[config.mk]
export PLATFORM = ihp-sg13g2
export DESIGN_NAME = ps2_key_encoder
export DESIGN_NICKNAME = d
export VERILOG_FILES = /design/src/rtl/ps2_key_pkg.sv /design/src/rtl/ps2_rx_frame.sv /design/src/rtl/ps2_key_encoder.sv
export SDC_FILE = /design/constraint.sdc
export NUM_CORES = 1
export LEC_CHECK = 0
export ABC_AREA = 1
export BUFFER_PORTS_ARGS = -buffer_cell sg13g2_buf_2
export CAP_MARGIN = 20
export CORE_MARGIN = 30
export CORE_UTILIZATION = 35
export DETAILED_ROUTE_END_ITERATION = 10
export GPL_TIMING_DRIVEN = 0
export HOLD_SLACK_MARGIN = 0.15
export MAX_ROUTING_LAYER = Metal4
export PLACE_DENSITY = 0.59
export SLEW_MARGIN = 20
export SYNTH_ARGS = -nofsm -noshare
export SYNTH_HDL_FRONTEND = slang
export SYNTH_HIERARCHICAL = 1
export SYNTH_SLANG_ARGS = --single-unit
[constraint.sdc]
create_clock -name Clk -period 2.4 [get_ports Clk]
set_input_delay 0.24 -clock Clk [delete_from_list [all_inputs] [get_ports Clk]]
set_output_delay 0.24 -clock Clk [all_outputs]
set_load 0.01 [all_outputs]
[src/rtl/ps2_key_pkg.sv]
// Shared constants for the PS/2 arrow-key encoder: key codes, scancodes, and the rx frame state set.
package ps2_key_pkg;

  localparam int unsigned KEY_W  = 3;
  localparam int unsigned BYTE_W = 8;

  localparam logic [KEY_W-1:0] KEY_NONE  = 3'b000;
  localparam logic [KEY_W-1:0] KEY_UP    = 3'b001;
  localparam logic [KEY_W-1:0] KEY_DOWN  = 3'b010;
  localparam logic [KEY_W-1:0] KEY_LEFT  = 3'b011;
  localparam logic [KEY_W-1:0] KEY_RIGHT = 3'b100;

  localparam logic [BYTE_W-1:0] SC_EXT   = 8'hE0;
  localparam logic [BYTE_W-1:0] SC_BRK   = 8'hF0;
  localparam logic [BYTE_W-1:0] SC_UP    = 8'h75;
  localparam logic [BYTE_W-1:0] SC_DOWN  = 8'h72;
  localparam logic [BYTE_W-1:0] SC_LEFT  = 8'h6B;
  localparam logic [BYTE_W-1:0] SC_RIGHT = 8'h74;

  typedef enum logic [1:0] {IDLE, DATA, PARITY, STOP} rx_state_e;

  // Extended-set arrow scancode to key code; anything else maps to KEY_NONE.
  function automatic logic [KEY_W-1:0] arrow_code(input logic [BYTE_W-1:0] sc);
    case (sc)
      SC_UP:    arrow_code = KEY_UP;
      SC_DOWN:  arrow_code = KEY_DOWN;
      SC_LEFT:  arrow_code = KEY_LEFT;
      SC_RIGHT: arrow_code = KEY_RIGHT;
      default:  arrow_code = KEY_NONE;
    endcase
  endfunction

endpackage

[src/rtl/ps2_rx_frame.sv]
// PS/2 frame receiver: pin synchronizers, falling-edge detect, 11-bit frame FSM and mid-frame watchdog.
module ps2_rx_frame
  import ps2_key_pkg::*;
#(
  parameter int unsigned SYNC_STAGES    = 2,
  parameter int unsigned TIMEOUT_CYCLES = 5000,
  parameter int unsigned TW             = 13
) (
  input  logic              Clk,
  input  logic              rst,
  input  logic              ps2_clk,
  input  logic              ps2_data,
  output logic [BYTE_W-1:0] code,
  output logic              code_valid,
  output logic              frame_err
);

  logic [SYNC_STAGES-1:0] clk_sync;
  logic [SYNC_STAGES-1:0] data_sync;
  logic                   clk_prev;
  logic                   clk_s;
  logic                   data_s;
  logic                   fall;
  logic                   timeout;

  rx_state_e         state, state_nxt;
  logic [BYTE_W-1:0] shift, shift_nxt;
  logic [2:0]        bit_cnt, bit_cnt_nxt;
  logic              par_ok, par_ok_nxt;
  logic [TW-1:0]     wd, wd_nxt;
  logic [BYTE_W-1:0] code_nxt;
  logic              code_valid_nxt;
  logic              frame_err_nxt;

  assign clk_s  = clk_sync[SYNC_STAGES-1];
  assign data_s = data_sync[SYNC_STAGES-1];
  assign fall   = clk_prev & ~clk_s;

  // Synchronizers idle high so reset never fabricates a falling edge.
  always_ff @(posedge Clk) begin
    if (rst) begin
      clk_sync  <= '1;
      data_sync <= '1;
      clk_prev  <= 1'b1;
    end else begin
      clk_sync  <= {clk_sync[SYNC_STAGES-2:0], ps2_clk};
      data_sync <= {data_sync[SYNC_STAGES-2:0], ps2_data};
      clk_prev  <= clk_s;
    end
  end

  always_ff @(posedge Clk) begin
    if (rst) begin
      state      <= IDLE;
      shift      <= '0;
      bit_cnt    <= '0;
      par_ok     <= 1'b0;
      wd         <= '0;
      code       <= '0;
      code_valid <= 1'b0;
      frame_err  <= 1'b0;
    end else begin
      state      <= state_nxt;
      shift      <= shift_nxt;
      bit_cnt    <= bit_cnt_nxt;
      par_ok     <= par_ok_nxt;
      wd         <= wd_nxt;
      code       <= code_nxt;
      code_valid <= code_valid_nxt;
      frame_err  <= frame_err_nxt;
    end
  end

  // A fall in the expiry cycle keeps the frame alive, so timeout requires no fall.
  assign timeout = (state != IDLE) && !fall && (wd == TW'(TIMEOUT_CYCLES - 1));

  always_comb begin
    state_nxt      = state;
    shift_nxt      = shift;
    bit_cnt_nxt    = bit_cnt;
    par_ok_nxt     = par_ok;
    code_nxt       = code;
    code_valid_nxt = 1'b0;
    frame_err_nxt  = 1'b0;

    if (state == IDLE || fall) wd_nxt = '0;
    else                       wd_nxt = wd + TW'(1);

    case (state)
      IDLE: begin
        if (fall && !data_s) begin
          state_nxt   = DATA;
          bit_cnt_nxt = '0;
        end
      end
      DATA: begin
        if (fall) begin
          shift_nxt   = {data_s, shift[BYTE_W-1:1]};
          bit_cnt_nxt = bit_cnt + 3'd1;
          if (bit_cnt == 3'd7) state_nxt = PARITY;
        end
      end
      PARITY: begin
        if (fall) begin
          par_ok_nxt = ^{shift, data_s};
          state_nxt  = STOP;
        end
      end
      STOP: begin
        if (fall) begin
          if (par_ok && data_s) begin
            code_nxt       = shift;
            code_valid_nxt = 1'b1;
          end else begin
            frame_err_nxt  = 1'b1;
          end
          state_nxt = IDLE;
        end
      end
      default: state_nxt = IDLE;
    endcase

    if (timeout) begin
      state_nxt     = IDLE;
      frame_err_nxt = 1'b1;
    end
  end

endmodule

[src/rtl/ps2_key_encoder.sv]
// PS/2 arrow-key encoder: E0/F0 prefix tracking, arrow decode, held-key tracking, one-cycle Key pulses.
// Build option: define PS2_TYPEMATIC_EN to let a repeated make of the held key emit Key again.
module ps2_key_encoder
  import ps2_key_pkg::*;
#(
  parameter int unsigned SYNC_STAGES    = 2,
  parameter int unsigned TIMEOUT_CYCLES = 5000,
  parameter int unsigned TW             = 13
) (
  input  logic       Clk,
  input  logic       rst,
  input  logic       ps2_clk,
  input  logic       ps2_data,
  output logic [2:0] Key,
  output logic       frame_err,
  output logic [2:0] held
);

  logic [BYTE_W-1:0] code;
  logic              code_valid;
  logic [KEY_W-1:0]  arrow;
  logic              ext, ext_nxt;
  logic              brk, brk_nxt;
  logic [KEY_W-1:0]  key_nxt;
  logic [KEY_W-1:0]  held_nxt;

  ps2_rx_frame #(
    .SYNC_STAGES   (SYNC_STAGES),
    .TIMEOUT_CYCLES(TIMEOUT_CYCLES),
    .TW            (TW)
  ) u_rx (
    .Clk       (Clk),
    .rst       (rst),
    .ps2_clk   (ps2_clk),
    .ps2_data  (ps2_data),
    .code      (code),
    .code_valid(code_valid),
    .frame_err (frame_err)
  );

  assign arrow = arrow_code(code);

  always_ff @(posedge Clk) begin
    if (rst) begin
      ext  <= 1'b0;
      brk  <= 1'b0;
      Key  <= KEY_NONE;
      held <= KEY_NONE;
    end else begin
      ext  <= ext_nxt;
      brk  <= brk_nxt;
      Key  <= key_nxt;
      held <= held_nxt;
    end
  end

  // Prefix bytes only arm flags; the next non-prefix byte consumes and clears them.
  always_comb begin
    ext_nxt  = ext;
    brk_nxt  = brk;
    key_nxt  = KEY_NONE;
    held_nxt = held;

    if (frame_err) begin
      ext_nxt = 1'b0;
      brk_nxt = 1'b0;
    end else if (code_valid) begin
      if (code == SC_EXT) begin
        ext_nxt = 1'b1;
      end else if (code == SC_BRK) begin
        brk_nxt = 1'b1;
      end else begin
        if (ext && arrow != KEY_NONE) begin
          if (!brk) begin
`ifdef PS2_TYPEMATIC_EN
            key_nxt  = arrow;
            held_nxt = arrow;
`else
            if (arrow != held) begin
              key_nxt  = arrow;
              held_nxt = arrow;
            end
`endif
          end else if (arrow == held) begin
            held_nxt = KEY_NONE;
          end
        end
        ext_nxt = 1'b0;
        brk_nxt = 1'b0;
      end
    end
  end

endmodule

==> results of run 1 <==
==> final timing paths <==
path	start	to	slack [ns]	cells past startpoint
max reg2reg	u_rx/code[7]	held[2]	1.07	12
min reg2reg	u_rx/data_sync[0]	u_rx/data_sync[1]	0.27	1
max	rst	u_rx/code[7]	1.03	8
min	u_rx/data_sync[0]	u_rx/data_sync[1]	0.27	1
==> cell usage after synthesis <==
| cell | n |
|---|---|
| nand2b_1 | 8 |
| inv_2 | 1 |
| nand3_1 | 13 |
| nand4_1 | 3 |
| nand2_2 | 7 |
| nor2_1 | 33 |
| nand2_1 | 38 |
| inv_1 | 47 |
| xor2_1 | 2 |
| nor3_1 | 16 |
| o21ai_1 | 22 |
| buf_2 | 1 |
| nor2b_1 | 4 |
| nand2b_2 | 1 |
| buf_1 | 3 |
| xnor2_1 | 7 |
| nor2_2 | 3 |
| and2_1 | 1 |
| inv_4 | 2 |
| a21oi_1 | 28 |
| nor3_2 | 2 |
| tiehi | 2 |
| dfrbpq_1 | 50 |
| buf_4 | 1 |
| nor4_1 | 2 |
| nor2b_2 | 4 |
| nor4_2 | 1 |
| or3_1 | 1 |
==> sequential cells by signal (all words and copies together) (netlist names), 2 cells and up <==
signal and flops:
u_rx/data_sync 2, u_rx/state 2, Key 3, held 3, u_rx/shift 8, u_rx/wd 13, u_rx/bit_cnt 3, u_rx/code 8
u_rx/clk_sync 2
==> metal layers <==
metal / vias to the layer above / GRT usage, %
Metal1: 1115 / -
Metal2: 813 / 7.08
Metal3: 18 / 5.00
Metal4: 0 / 0
Metal5: - / -
==> power by group <==
part           switching (mW)  total (mW)  internal [mW]
combinational          0.0212      0.0312        0.00997
sequential            0.00132        1.12           1.12
clock                   0.186       0.332          0.146
total                   0.208        1.48           1.27
==> area by class of cell <==
class / instances / area (um2) / area share [%]
inverters: 50 / 285 / 5.41
plain buffers: 5 / 45.4 / 0.861
flip-flops and latches: 50 / 2450 / 46.5
repair buffers: 19 / 183 / 3.48
multi-input cells: 196 / 1780 / 33.7
tie cells: 50 / 363 / 6.89
clock inverters: 6 / 32.7 / 0.620
clock buffers: 9 / 131 / 2.48
==> kinds of logic (layout without fill, tap and decap cells) <==
family / count (synthesis) / in the layout / synth area share (%)
and+or+nand+nor: 137 / 137 / 26.1
buffers and inverters: 55 / 89 / 7.23
AOI/OAI and AO/OA: 50 / 50 / 9.92
DFF: 50 / 50 / 53.6
xor gates and xnor gates: 9 / 9 / 2.86
other: 2 / 50 / 0.318
==> summary.md, run 1 <==
| Metric | Value |
|---|---|
| Metal4 Wirelength | `78 um` |
| Post-route setup slack | `slightly above 1 ns` |
| Max Root-Sink Buffers | `2` |
| Power Dens Cells | `around 280 mW/mm2` |
| Most common cell after layout, fill and taps aside | `inv_1` |
| Final Util | `40.8%` |
| I/O Buffers | `10` |
| CTS tree | `built` |
| Worst hold path type | `flip-flop to flip-flop` |
| Final setup violation count | `0` |
| Via Count | `approximately 1,900` |
| H-tree Lvls | `3` |
| Metal3 wire len | `a little under 3000 um` |
| Share of layout cells above drive strength 1 | `10.9%` |
| Most frequent cells in the layout | `inv_1, dfrbpq_1, tiehi` |
| Yosys cell types | `28` |
| Worst hold slack | `roughly 0.27 ns` |
| Initial antenna violation count | `0` |
| RSZ-0062 raised after global routing | `false` |
| Synthesized cell area | `roughly 0.0046 mm2` |
| Slew Viols, Final | `0` |
| Syn_area_per_cell | `15.1 um2` |
| TritonRoute pass-1 iters | `4` |
| Arrival time worst endpoint | `~1.5 ns` |
| Boundary Pins | `11` |
| Skew-Pair Late Insertion Delay | `around 0.24 ns` |
| Post-Synthesis Cells | `between 300 and 400` |
| Antenna viol nets, final | `0` |
| Die height | `roughly 170 um` |
| Max IR drop VDD | `2.76 mV` |
| Startpoint Class | `input port` |
| Vias in the first global route | `between 2,000 and 2,500` |
| WP buf/inv | `6` |
| Setup TNS Final | `0 ns` |
| Pins over their fanout limit | `0` |
| GP Congestion | `about 0.59` |
| Root Buffer | `buf_4` |
| Share of Yosys cell area claimed by the top area cell type | `between 50 and 60%` |
| Sequential-to-total area share from yosys stat | `53.6%` |
| Final period util | `roughly 57%` |
| Fillers | `~840` |
| HPWL after detailed placement | `between 4000 and 5000 um` |
| Num rows | `30` |
| YS warnings | `4` |
| MaxCap Viol Count | `0` |
| Highest Signal Layer | `Metal4` |
| Synthesis-to-layout area growth | `15.2%` |
| Largest area contributor in the netlist | `dfrbpq_1` |
| Hold Buf Count CTS | `3` |
| Initial Utilization | `between 30 and 40%` |
| Largest net degree at the start of global routing | `9` |
| Largest stage delay, worst path | `about 0.36 ns` |
| Clock slew at reported path FFs | `0.05 ns` |
| Fin cells | `around 390` |
| Gr usage total | `~4%` |
| WP data required | `between 2 and 3 ns` |
| Status | `completed` |
| Wire per inst | `16.3 um` |
| Post-Route WL | `between 6000 and 7000 um` |
| Tapcells | `0` |
| Leakage power | `roughly 490 nW` |
| Core box area | `between 0.01 and 0.015 mm2` |
| Antenna cells | `0` |
| Critical path class | `input port to flip-flop` |
| Number of CTS-inserted buffers | `9` |
| Crit path top cell by count | `buf_1` |
| DIE WIDTH | `174 um` |
| Slew @ Worst Pin | `between 0.2 and 0.25 ns` |
| Post-DP Area | `0.00505 mm2` |
| Crit path max-delay cell type | `dlygate4sd3_1` |
| Crit path time final | `~1.4 ns` |
| Crit path max-delay family | `buffers and inverters` |
| Total power | `~1.5 mW` |
| DR iter-0 viols | `50` |
| Synth top area cells | `dfrbpq_1, nand2_1, inv_1, a21oi_1, nor2_1` |
| Clk_skew | `about 0.0063 ns` |
| Metal2 Wirelength | `between 3000 and 4000 um` |
| Via density | `between 5 and 6` |
| Worst slack, placed | `between 1 and 1.5 ns` |
| Max-slew headroom | `between 90% and 100%` |
| Critical path cell sequence | `dlygate4sd3_1 -> buf_2 -> buf_1 -> inv_1 -> buf_1 -> buf_1 -> o21ai_1 -> a21oi_1` |
| DR DRC count | `0` |
| Achievable Freq | `~0.73 GHz` |
| #FFs+latches synth | `50` |
| Post-CTS resize count | `0` |
| Placed Cells | `367` |
| Endpoint class of the critical path | `flip-flop` |
| Net count, final | `385` |
| TritonCTS Sinks | `50` |
| Die area | `around 0.030 mm2` |
| Post-CTS setup buffer count | `0` |
| First-pass GRT wire length | `around 11,000 um` |
| GR Overflow Total | `0` |
| Hold Violations, Final | `0` |
| Crit-path max FO | `8` |
| Post-route cell area | `between 0.005 and 0.006 mm2` |
(Power assumes the default switching activity.)
==> run 2, diff against run 1 <==
PLACE_DENSITY = 0.61   (was 0.59)
clock period = 1.14 ns   (was 2.4 ns; I/O delays follow)
==> run 2 against run 1 <==
Against the previous run:
- the flow now finishes with violations (setup timing)
- worst hold slack worse by 0.051 ns
- register-to-register slack worse by 1.2 ns
- total power is 110% higher
- global-route usage is 0.16 points higher
- sequential share of layout area is 2.1 points lower
- critical endpoint is now held[1]
- utilization is 2.2 points higher
- via count is 5.9% higher
- clock skew is 0.0023 ns lower
- clock-buffer cell count stayed put
==> summary.md, run 2 (synthesis gave the netlist of run 1 again) <==
| Metric | Value |
|---|---|
| Skew-Pair Late Insertion Delay | `between 0.2 and 0.25 ns` |
| Gr usage total | `around 4.3%` |
| CP startpoint | `u_rx/code[5]` |
| Via Count | `between 2,000 and 2,500` |
| Max-slew headroom | `between 90% and 100%` |
| Clk_skew | `around 0.004 ns` |
| Fin cells | `411` |
| Final setup violation count | `3` |
| Power Dens Cells | `561 mW/mm2` |
| Final period util | `109%` |
| Largest stage delay, worst path | `around 0.20 ns` |
| Arrival time worst endpoint | `around 1.4 ns` |
| Largest net degree at the start of global routing | `9` |
| Num rows | `30` |
| Vias in the first global route | `approximately 2,100` |
| Largest registers | `u_rx/wd x13, u_rx/code x8, u_rx/shift x8` |
| GP Congestion | `0.593` |
| DR DRC count | `0` |
| Clock slew at reported path FFs | `about 0.05 ns` |
| Critical path class | `flip-flop to flip-flop` |
| HP Start | `rst` |
| Worst slack, placed | `-0.176 ns` |
| Most frequent cells in the layout | `tiehi, inv_1, dfrbpq_1` |
| MaxCap Viol Count | `0` |
| Die height | `about 170 um` |
| Endpoint class of the critical path | `flip-flop` |
| Status | `complete, but fails checks` |
| Initial antenna violation count | `0` |
| Failing checks | `setup timing` |
| DR iter-0 viols | `65` |
| Largest register FFs | `13` |
| Hold Violations, Final | `0` |
| DIE WIDTH | `between 150 and 200 um` |
| Initial Utilization | `35.4%` |
| Fillers | `a little over 800` |
| RSZ-0062 raised after global routing | `true` |
| Post-route cell area | `between 0.005 and 0.006 mm2` |
| Wire per inst | `~16 um` |
| TritonCTS Sinks | `50` |
| Antenna cells | `0` |
| Share of layout cells above drive strength 1 | `between 15 and 20%` |
| Number of CTS-inserted buffers | `9` |
| Synthesis-to-layout area growth | `21.5%` |
| Crit path max-delay cell type | `dfrbpq_2` |
| Crit path time final | `around 1.2 ns` |
| Die area | `0.0304 mm2` |
| Net count, final | `between 400 and 500` |
| Slew @ Worst Pin | `about 0.21 ns` |
| GR Overflow Total | `0` |
| Placed Cells | `roughly 370` |
| Core box area | `between 0.01 and 0.015 mm2` |
| Slew Viols, Final | `0` |
| Final Util | `between 40% and 50%` |
| WP data required | `between 1 and 1.5 ns` |
| Worst r2r src | `u_rx/code[5]` |
| Via density | `roughly 5` |
| Reg with most FFs | `u_rx/wd` |
| Post-Route WL | `approximately 6700 um` |
| Post-route setup slack | `-0.100 ns` |
| Achievable Freq | `0.806 GHz` |
| Startpoint Class | `flip-flop` |
| Critical path cell sequence | `nand2_2 -> nor2_2 -> nand3_1 -> xnor2_1 -> nor2_2 -> buf_1 -> nand3_1 -> inv_1 -> nor2_2 -> nand3_1 -> nor2b_2` |
| Post-DP Area | `0.00505 mm2` |
| Max IR drop VDD | `a little over 5 mV` |
| Total power | `between 3 and 4 mW` |
| Leakage power | `471 nW` |
| Worst hold path type | `input port to flip-flop` |
| Crit-path max FO | `3` |
| FF-to-FF setup slack | `-0.10 ns` |
| Max Root-Sink Buffers | `2` |
| CTS tree | `built` |
| I/O Buffers | `10` |
| Antenna viol nets, final | `0` |
| Boundary Pins | `11` |
| H-tree Lvls | `3` |
| Tapcells | `0` |
| Pins over their fanout limit | `0` |
| Root Buffer | `buf_4` |
| HPWL after detailed placement | `4860 um` |
| TritonRoute pass-1 iters | `4` |
| First-pass GRT wire length | `about 11,000 um` |
[run 2: cell count changes in the layout (fill, tap and decap cells not counted), moves of 2 or more]
cell / previous run / this run
buf_1: 9 / 32
dfrbpq_1: 50 / 39
dfrbpq_2: 0 / 11
nand2_1: 38 / 34
nand2_2: 7 / 11
nor2_1: 33 / 29
nor2_2: 3 / 7
inv_1: 53 / 50
inv_2: 1 / 4
buf_4: 10 / 12
nor4_1: 2 / 0
nor4_2: 1 / 3
[run 2: area by class of cell]
| cell class | count | area [um2] | area share (%) |
|---|---|---|---|
| Clock buffer | 9 | 131 | 2.35 |
| Tie cell | 50 | 363 | 6.53 |
| Inverter | 50 | 290 | 5.23 |
| Clock inverter | 6 | 32.7 | 0.588 |
| Multi-Input combinational cell | 196 | 1830 | 33.0 |
| Buffer | 5 | 45.4 | 0.817 |
| Sequential cell | 50 | 2470 | 44.5 |
| Timing Repair Buffer | 45 | 388 | 6.99 |
[run 2: worst max-delay path: cells and delay by family, from the launching register on]
family	cells	cell delay (ns)
AND/OR/NAND/NOR	8	0.65
buffers and inverters	2	0.14
flip-flops	1	0.20
XOR/XNOR	1	0.15
[run 2: per-layer routing]
metal	GRT usage [%]	vias to the layer above	routed length [um]
Metal3	5.09	37	2870
Metal2	7.49	855	3630
Metal1	-	1168	-
Metal4	0	0	178
Metal5	-	-	0
[run 2: final timing paths]
path                                          end  depth (start not counted)
worst max-delay path                      held[1]                         11
worst min-delay path              u_rx/code_valid                          3
worst min register to register  u_rx/data_sync[1]                          1
worst max register to register            held[1]                         11
[run 2: stage by stage]
step,hold WS (ns),TNS [ns]
floorplan,0.167,0
global placement,0.254,-0.758
detailed placement,0.256,-1.46
CTS,0.227,-0.616
global route,0.219,-1.46
finish,0.219,-0.287
[run 2: power breakdown]
part / switching (mW) / internal [mW]
sequential: 0.00272 / 2.36
combinational: 0.0453 / 0.0221
clock: 0.379 / 0.307
total: 0.427 / 2.69
[run 2: repair_timing]
item                       4_1_cts  5_1_grt
setup buffers                   19        7
hold endpoints to repair         4        0
hold buffers                     3        0
setup endpoints to repair       21       24
gates resized for setup         14       15
pin swaps                       13       15
==> run 3, diff against run 2 <==
PLACE_DENSITY = 0.59   (was 0.61)
clock period = 1.2 ns   (was 1.14 ns; I/O delays follow)
==> run 3 against run 2 <==
Against the previous run:
- fmax about the same
- the run still ends with setup timing unresolved
- total power down 4.6%
- highest routed layer unchanged
- register-to-register slack improved by 0.06 ns
==> summary.md, run 3 (synthesis gave the netlist of run 1 again) <==
| Metric | Value |
|---|---|
| Synthesis-to-layout area growth | `22.6%` |
| Most frequent cells in the layout | `inv_1, tiehi, dfrbpq_1, buf_1, nand2_1` |
| Leakage power | `approximately 470 nW` |
| Critical path cell sequence | `nand2_2 -> nor2_2 -> buf_1 -> nand3_1 -> nand2_1 -> nand2_1 -> nand2_2 -> nand2_2 -> nand2_2 -> nand3_1 -> nand2_1 -> nand2_2 -> nor2b_2` |
| Crit path max-delay cell type | `dfrbpq_2` |
| Initial Utilization | `between 30% and 40%` |
| Crit path top cell by count | `nand2_2` |
| Skew-Pair Late Insertion Delay | `0.24 ns` |
| Tapcells | `0` |
| DR DRC count | `0` |
| Antenna viol nets, final | `0` |
| Post-route setup slack | `-0.0396 ns` |
| Share of layout cells above drive strength 1 | `~16%` |
| Largest register FFs | `13` |
| Crit path max-delay family | `simple AND/OR/NAND/NOR gates` |
| Die area | `about 0.030 mm2` |
| TritonCTS Sinks | `50` |
| Status | `complete, but fails checks` |
| Largest registers | `u_rx/wd x13, u_rx/code x8, u_rx/shift x8` |
| GR Overflow Total | `0` |
| Achievable Freq | `0.807 GHz` |
| H-tree Lvls | `3` |
| Number of CTS-inserted buffers | `9` |
| Wire per inst | `roughly 16 um` |
| Antenna cells | `0` |
| Power Dens Cells | `530 mW/mm2` |
| WP buf/inv | `1` |
| Endpoint class of the critical path | `flip-flop` |
| Gr usage total | `~4.3%` |
| Total power | `~3.0 mW` |
| Clk_skew | `0.00660 ns` |
| First-pass GRT wire length | `around 11,000 um` |
| Final period util | `103%` |
| HPWL after detailed placement | `between 4000 and 5000 um` |
| MaxCap Viol Count | `0` |
| Num rows | `30` |
| Final Util | `a little over two fifths` |
| Crit-path max FO | `4` |
| Metal4 Wirelength | `87 um` |
| Hold Violations, Final | `0` |
| Pins over their fanout limit | `0` |
| Fin cells | `between 400 and 500` |
| Slew Viols, Final | `0` |
| Clock slew at reported path FFs | `roughly 0.050 ns` |
| Largest net degree at the start of global routing | `9` |
| TritonRoute pass-1 iters | `4` |
| WP data required | `~1.3 ns` |
| Core box area | `around 0.013 mm2` |
| Placed Cells | `about 370` |
| DR iter-0 viols | `63` |
| Via Count | `2,070` |
| Worst hold slack | `approximately 0.21 ns` |
| Crit path time final | `1.24 ns` |
| Slew @ Worst Pin | `between 0.2 and 0.25 ns` |
| Startpoint Class | `flip-flop` |
| RSZ-0062 raised after global routing | `true` |
| Metal2 Wirelength | `approximately 3700 um` |
| Boundary Pins | `11` |
| Arrival time worst endpoint | `approximately 1.4 ns` |
| DIE WIDTH | `174 um` |
| Root Buffer | `buf_4` |
| Most common cell after layout, fill and taps aside | `inv_1` |
| Failing checks | `setup timing` |
| Critical path class | `flip-flop to flip-flop` |
| Reg with most FFs | `u_rx/wd` |
| Max-slew headroom | `roughly 91%` |
| GP Congestion | `about 0.59` |
| Worst hold path type | `input port to flip-flop` |
| Max IR drop VDD | `approximately 5.5 mV` |
| Max Root-Sink Buffers | `2` |
| Die height | `174 um` |
| CTS tree | `built` |
| Post-DP Area | `a little over 0.005 mm2` |
| Post-Route WL | `slightly below 7000 um` |
| Vias in the first global route | `between 2,000 and 2,500` |
| Post-route cell area | `about 0.0056 mm2` |
| Via density | `around 5` |
| Initial antenna violation count | `0` |
| Metal3 wire len | `~3000 um` |
| I/O Buffers | `10` |
| Highest Signal Layer | `Metal4` |
| Largest stage delay, worst path | `around 0.21 ns` |
| Final setup violation count | `5` |
| Net count, final | `around 420` |
run 3: cell count changes in the layout (fill, tap and decap cells not counted):
cell	delta
inv_1	+1
nor2_1	-1
dfrbpq_1	+2
nor2_2	+1
nand2_2	+2
buf_1	+9
nand2_1	-2
buf_2	-1
nor4_1	+1
nor4_2	-1
inv_2	-1
dfrbpq_2	-2
run 3: worst paths after layout:
kind                    endpoint          from  cells past startpoint  slack, ns
setup / recovery         held[2]  u_rx/code[4]                     13      -0.04
hold / removal    u_rx/frame_err           rst                      3       0.21
setup reg to reg         held[2]  u_rx/code[4]                     13      -0.04
hold reg to reg       u_rx/wd[0]    u_rx/wd[0]                      1       0.27
run 3: what timing repair did:
item,4_1_cts,5_1_grt
hold buffers,3,0
pin swaps,7,18
hold endpoints to repair,3,0
setup endpoints to repair,13,27
gates resized for setup,12,16
setup buffers,13,22
run 3: metal layers:
metal	track usage [%]	vias to the layer above
Metal5	-	-
Metal4	0	0
Metal3	5.09	23
Metal2	7.46	862
Metal1	-	1185
run 3: power breakdown:
group | switching [mW] | internal, mW
registers | 0.00276 | 2.24
clock network | 0.374 | 0.291
logic | 0.0434 | 0.0205
run 3: per-stage QoR:
| stage | setup slack (ns) | TNS [ns] |
|---|---|---|
| 2_1_floorplan | 0.0698 | 0 |
| 3_3_place_gp | -0.113 | -0.357 |
| 3_5_place_dp | -0.139 | -0.623 |
| 4_1_cts | -0.0458 | -0.120 |
| 5_1_grt | -0.161 | -0.901 |
| 6_report | -0.0396 | -0.165 |
run 3: final cells by class:
| cell class | count | area [um2] |
|---|---|---|
| plain buffers | 5 | 50.8 |
| clock buffers | 9 | 131 |
| clock inverters | 6 | 32.7 |
| fillers | 821 | 7300 |
| inverters | 50 | 288 |
| multi-input cells | 196 | 1830 |
| flip-flops and latches | 50 | 2470 |
| tie cells | 50 | 363 |
| repair buffers | 53 | 439 |
run 3: worst reg2reg max path, stage delays in order, from the launching register on:
cell      delay, ns
dfrbpq_2       0.21
nand2_2        0.06
nor2_2         0.09
buf_1          0.08
nand3_1        0.11
nand2_1        0.06
nand2_1        0.06
nand2_2        0.04
nand2_2        0.06
nand2_2        0.04
nand3_1        0.14
nand2_1        0.08
nand2_2        0.05
nor2b_2        0.04
